File: config.mk
export PLATFORM = ihp-sg13g2
export DESIGN_NAME = trigger_source
export DESIGN_NICKNAME = d
export VERILOG_FILES = /design/src/rtl/trigger_source.sv
export SDC_FILE = /design/constraint.sdc
export NUM_CORES = 1
export LEC_CHECK = 0
export BUFFER_PORTS_ARGS = -buffer_cell sg13g2_buf_1
export CAP_MARGIN = 20
export CORE_MARGIN = 20
export CORE_UTILIZATION = 47
export CTS_CLUSTER_SIZE = 8
export DETAILED_ROUTE_END_ITERATION = 10
export GPL_TIMING_DRIVEN = 0
export PLACE_DENSITY = 0.67
export SLEW_MARGIN = 40
export SYNTH_ARGS = -nofsm -noshare
export SYNTH_HDL_FRONTEND = slang
export SYNTH_SLANG_ARGS = --single-unit
File: constraint.sdc
create_clock -name ipClk -period 2 [get_ports ipClk]
set_input_delay 0.4 -clock ipClk [delete_from_list [all_inputs] [get_ports ipClk]]
set_output_delay 0.4 -clock ipClk [all_outputs]
set_load 0.005 [all_outputs]
File: src/rtl/trigger_source.sv
// Trigger qualifier: selects an external, periodic or software trigger source,
// applies arming, burst counting and hold-off, and emits a fixed-width pulse.
module trigger_source #(
  parameter int unsigned SYNC_STAGES = 2
) (
  input  logic        ipClk,
  input  logic        ipReset,
  input  logic        ipEnable,
  input  logic [1:0]  ipMode,
  input  logic        ipArm,
  input  logic [15:0] ipBurst,
  input  logic [31:0] ipPeriod,
  input  logic [15:0] ipWidth,
  input  logic [31:0] ipHoldoff,
  input  logic        ipExtTrigger,
  input  logic        ipSoftTrigger,
  output logic        opTrigger,
  output logic        opArmed,
  output logic        opBusy,
  output logic        opDone,
  output logic [31:0] opCount,
  output logic [15:0] opMissed
);

  localparam int unsigned BURST_W  = 16;
  localparam int unsigned PERIOD_W = 32;
  localparam int unsigned WIDTH_W  = 16;
  localparam int unsigned HOLD_W   = 32;
  localparam int unsigned COUNT_W  = 32;
  localparam int unsigned MISSED_W = 16;

  localparam logic [1:0] MODE_EXT  = 2'd1;
  localparam logic [1:0] MODE_INT  = 2'd2;
  localparam logic [1:0] MODE_SOFT = 2'd3;

  typedef enum logic [1:0] {
    IDLE    = 2'd0,
    ARMED   = 2'd1,
    PULSE   = 2'd2,
    HOLDOFF = 2'd3
  } stateT;

  stateT                state;
  logic [1:0]           modeLat;
  logic [BURST_W-1:0]   burstLat;
  logic [BURST_W-1:0]   burstRem;
  logic [PERIOD_W-1:0]  periodLat;
  logic [PERIOD_W-1:0]  periodCnt;
  logic [WIDTH_W-1:0]   widthCnt;
  logic [HOLD_W-1:0]    holdCnt;
  logic [SYNC_STAGES-1:0] extSync;
  logic                 extPrev;
  logic                 extRise;
  logic                 srcEvent;
  logic                 burstDone;
  logic                 busyDrop;
  logic [WIDTH_W-1:0]   widthLoad;

  // Synchronise the asynchronous external trigger and remember the last stage for edge detect
  always_ff @(posedge ipClk) begin
    if (!ipReset) begin
      extSync <= '0;
      extPrev <= 1'b0;
    end else begin
      extSync <= {extSync[SYNC_STAGES-2:0], ipExtTrigger};
      extPrev <= extSync[SYNC_STAGES-1];
    end
  end

  assign extRise = extSync[SYNC_STAGES-1] & ~extPrev;

  // Free-running period counter: loaded on arm, reloads itself at 1 while not idle
  always_ff @(posedge ipClk) begin
    if (!ipReset) begin
      periodCnt <= '0;
    end else if (state == IDLE) begin
      if (ipEnable && ipArm) begin
        periodCnt <= ipPeriod;
      end
    end else if (periodCnt == PERIOD_W'(1)) begin
      periodCnt <= periodLat;
    end else if (periodCnt != '0) begin
      periodCnt <= periodCnt - PERIOD_W'(1);
    end
  end

  // Event mux on the mode latched at arm time
  always_comb begin
    srcEvent = 1'b0;
    case (modeLat)
      MODE_EXT:  srcEvent = extRise;
      MODE_INT:  srcEvent = (periodCnt == PERIOD_W'(1));
      MODE_SOFT: srcEvent = ipSoftTrigger;
      default:   srcEvent = 1'b0;
    endcase
  end

  assign widthLoad = (ipWidth == '0) ? WIDTH_W'(1) : ipWidth;
  assign burstDone = (burstLat != '0) && (burstRem == '0);
  assign busyDrop  = ipEnable && srcEvent && ((state == PULSE) || (state == HOLDOFF));

  // Qualifier FSM with pulse/hold-off timers and statistics counters
  always_ff @(posedge ipClk) begin
    if (!ipReset) begin
      state     <= IDLE;
      modeLat   <= '0;
      burstLat  <= '0;
      burstRem  <= '0;
      periodLat <= '0;
      widthCnt  <= '0;
      holdCnt   <= '0;
      opTrigger <= 1'b0;
      opDone    <= 1'b0;
      opCount   <= '0;
      opMissed  <= '0;
    end else begin
      opDone <= 1'b0;
      if (busyDrop && (opMissed != {MISSED_W{1'b1}})) begin
        opMissed <= opMissed + MISSED_W'(1);
      end
      if (!ipEnable) begin
        state     <= IDLE;
        opTrigger <= 1'b0;
      end else begin
        case (state)
          IDLE: begin
            if (ipArm) begin
              state     <= ARMED;
              modeLat   <= ipMode;
              burstLat  <= ipBurst;
              burstRem  <= ipBurst;
              periodLat <= ipPeriod;
            end
          end
          ARMED: begin
            if (srcEvent) begin
              state     <= PULSE;
              opTrigger <= 1'b1;
              widthCnt  <= widthLoad;
              opCount   <= opCount + COUNT_W'(1);
              if (burstLat != '0) begin
                burstRem <= burstRem - BURST_W'(1);
              end
            end
          end
          PULSE: begin
            if (widthCnt <= WIDTH_W'(1)) begin
              opTrigger <= 1'b0;
              if (ipHoldoff != '0) begin
                state   <= HOLDOFF;
                holdCnt <= ipHoldoff;
              end else if (burstDone) begin
                state  <= IDLE;
                opDone <= 1'b1;
              end else begin
                state <= ARMED;
              end
            end else begin
              widthCnt <= widthCnt - WIDTH_W'(1);
            end
          end
          HOLDOFF: begin
            if (holdCnt <= HOLD_W'(1)) begin
              if (burstDone) begin
                state  <= IDLE;
                opDone <= 1'b1;
              end else begin
                state <= ARMED;
              end
            end else begin
              holdCnt <= holdCnt - HOLD_W'(1);
            end
          end
          default: state <= IDLE;
        endcase
      end
    end
  end

  // Status flags decoded from the state register
  assign opArmed = (state == ARMED);
  assign opBusy  = (state == PULSE) || (state == HOLDOFF);

endmodule

==> reports/metrics.yaml <==
status:
  status: "finished, final reports clean"
cts:
  cts_tree: "done"
  htree_levels: 2
  cts_buffers: 31
  cts_max_path_buffers: 3
  ctsHoldBuffers: 0
  clock_latency_ns: 0.31
  clockRootBuffer: "buf_8"
  clk_pin_slew_ns: 0.03
  cts.sinks: 201
floorplan:
  fp.dieW_um: 259
  taps: 0
  die_h_um: 259
  coreArea_um2: 47200
  start_util_pct: 47.9
  io_pins: 156
  die_area_um2: 67200
  rows: 57
worst_setup_path:
  worst_path_largest_cell_delay_ns: 0.31
  crit_path_end_kind: "flop"
  critPathBufInv: 4
  rr_endpoint: "holdCnt[16]"
  crit_fanout: 8
  worstRegToRegCells: 10
  critical_path.top_delay_family: "simple AND/OR/NAND/NOR gates"
  required_ns: 2.17
  critPathLaunchType: "flop"
  arrival_ns: 2.09
  path_cells: "nor4_1 > nand4_1 > buf_2 > nor4_2 > or4_1 > buf_4 > buf_4 > buf_1 > o21ai_1 > o21ai_1"
  path_class: "flop to flop"
  cp_slowest_cell: "nor4_1"
  worstSetupPathDepth: 10
  r2r_start: "holdCnt[9]"
  reg2reg_slack_ns: 0.08
routing:
  first_pass_iters: 4
  drc: 0
  postRouteAntennaNets: 0
  first_iter_violations: 887
  routed_wl_um: 60800
  wirelength_metal2_um: 29900
  wl_per_cell_um: 29.6
  drt-vias-per-instance: 6.28
  metal3WireLength_um: 27300
  dr_wl_metal4_um: 3320
  vias: 12900
worst_hold_path:
  min-delay-start: "extSync[0]"
  holdPathEnd: "extSync[1]"
  hold_path_depth: 1
  min_path_type: "flop to flop"
global_route:
  grt_antenna_before_repair: 0
  grt_max_degree: 9
  gr-total-overflow: 0
  grt_pass1_vias: 12700
  track_usage_pct: 11.5
  grt_pass1_wl_um: 91100
power:
  leakage_nw: 1330
  report.power.total_mw: 10.0
  ir_drop_mv: 4.66
  power.density_nw_per_um2: 363
yosys:
  post-synth-top-count-cell: "dfrbpq_1"
  yosysTopAreaCellShare_pct: 43.6
  synthCells: 1556
  yosys.area_share.xor_xnor_pct: 0.578
  yosys.area.top_type: "dfrbpq_1"
  synth_comb_area_leader: "simple AND/OR/NAND/NOR gates"
  synth-main-ff-cell: "dfrbpq_1"
  synth_compound_area_share_pct: 18.5
  synthSimpleGateAreaFrac_pct: 27.6
  post_synth_instance_area_um2: 22600
  ys_top_cells_by_area: "dfrbpq_1, o21ai_1, a21oi_1"
  synth-seq-cells: 201
  syn_area_per_cell_um2: 14.5
  synth_commonest_cells: "dfrbpq_1, nand2_1, o21ai_1"
  muxShareOfSynthArea_pct: 2.97
  yosysUniqueCellTypes: 34
  yosys_warnings: 1
  synth-seq-area-share_pct: 43.6
final_layout:
  stdcell_area_um2: 27700
  drive_above_1_share_pct: 6.96
  nNetsFinal: 2156
  antenna_cells: 0
  synthToLayoutAreaGrowth_pct: 22.3
placement:
  hpwl_um: 48100
  dpl_cell_area_um2: 25900
  gp_congestion: 0.547
  dpl_worst_slack_ns: -0.552
  port_buffers: 153
timing:
  clock_skew_ns: 0.0163
  rsz0062_at_grt: "true"
  worst_slew_pin_slew_ns: 0.469
  relSlewSlack_pct: 81.3
  fin_crit_ns: 1.92
  clock.fmax_mhz: 521
  drv_fanout: 0
  hold_violations: 0
  timing.final.ws_setup_ns: 0.0790
  maxSlewViolCount: 0
  setup_viol: 0
  finalCritPeriodShare_pct: 96.0
  whs_ns: 0.247
job:
  drv_cap: 0
-- stage by stage --
step                setup TNS (ns)  instances  util (%)
floorplan                        0       1756         -
global placement                 0       1909      53.4
detailed placement          -24.38       2010      54.9
CTS                              0       2051      58.3
global route                -0.148       2054      58.6
finish                           0       2054      58.6
-- layout make-up --
class / count / area (um2)
fillers: 2678 / 19500
repair buffers: 264 / 2050
tie cells: 201 / 1460
clock buffers: 34 / 1430
clock inverters: 1 / 5.44
flip-flops and latches: 201 / 9850
inverters: 55 / 303
plain buffers: 145 / 1230
multi-input cells: 1153 / 11300
-- how the worst max path moves through the flow --
stage / to / from
detailed placement: periodCnt[29] / state[0]
finish: holdCnt[16] / holdCnt[9]
global placement: holdCnt[22] / ipHoldoff[3]
global route: opCount[12] / state[1]
floorplan: opCount[13] / periodCnt[12]
CTS: opCount[13] / periodCnt[18]
-- sequential cells by signal, indices dropped and copies added, names as in the netlist, 2 cells and up --
name / flops
extSync: 2
modeLat: 2
opCount: 32
state: 2
burstLat: 16
periodCnt: 32
burstRem: 16
periodLat: 32
widthCnt: 16
opMissed: 16
holdCnt: 32
-- cells in the final DEF (no fill, tap or decap), types with 29 or more instances in the layout --
cell type / n
a21o_1: 30
a21oi_1: 162
and2_1: 67
buf_1: 335
buf_16: 29
buf_2: 49
dfrbpq_1: 201
inv_1: 54
mux2_1: 37
nand2_1: 198
nand3_1: 43
nor2_1: 102
nor3_1: 60
nor4_1: 44
o21ai_1: 182
or3_1: 31
tiehi: 201
-- repair_timing --
action / 4_1_cts / 5_1_grt
hold endpoints to repair: 0 / 0
gates cloned: 0 / 0
pin swaps: 5 / 7
endpoints found under the setup margin: 119 / 127
resized for setup: 29 / 32
setup buffers: 6 / 4
-- where the power goes --
group / switching [mW] / total (mW) / internal (mW)
Combinational: 0.554 / 0.850 / 0.296
Clock: 1.27 / 3.55 / 2.28
Sequential: 0.0565 / 5.65 / 5.59
Total: 1.88 / 10.0 / 8.17
-- cells by family (layout without fill, tap and decap cells) --
logic type,count (synthesis),in the layout
AOI/OAI and AO/OA,428,428
buffers and inverters,201,499
muxes,37,37
other,1,201
DFF,201,201
xor gates and xnor gates,9,9
and+or+nand+nor,679,679
-- routing by layer --
metal	part of all wire [%]	global-route usage (%)
Metal2	49	27.7
Metal3	45	18.7
Metal4	5.5	0.511
Metal5	0.42	0.0608
No activity file was read; power rests on OpenSTA's default activity.
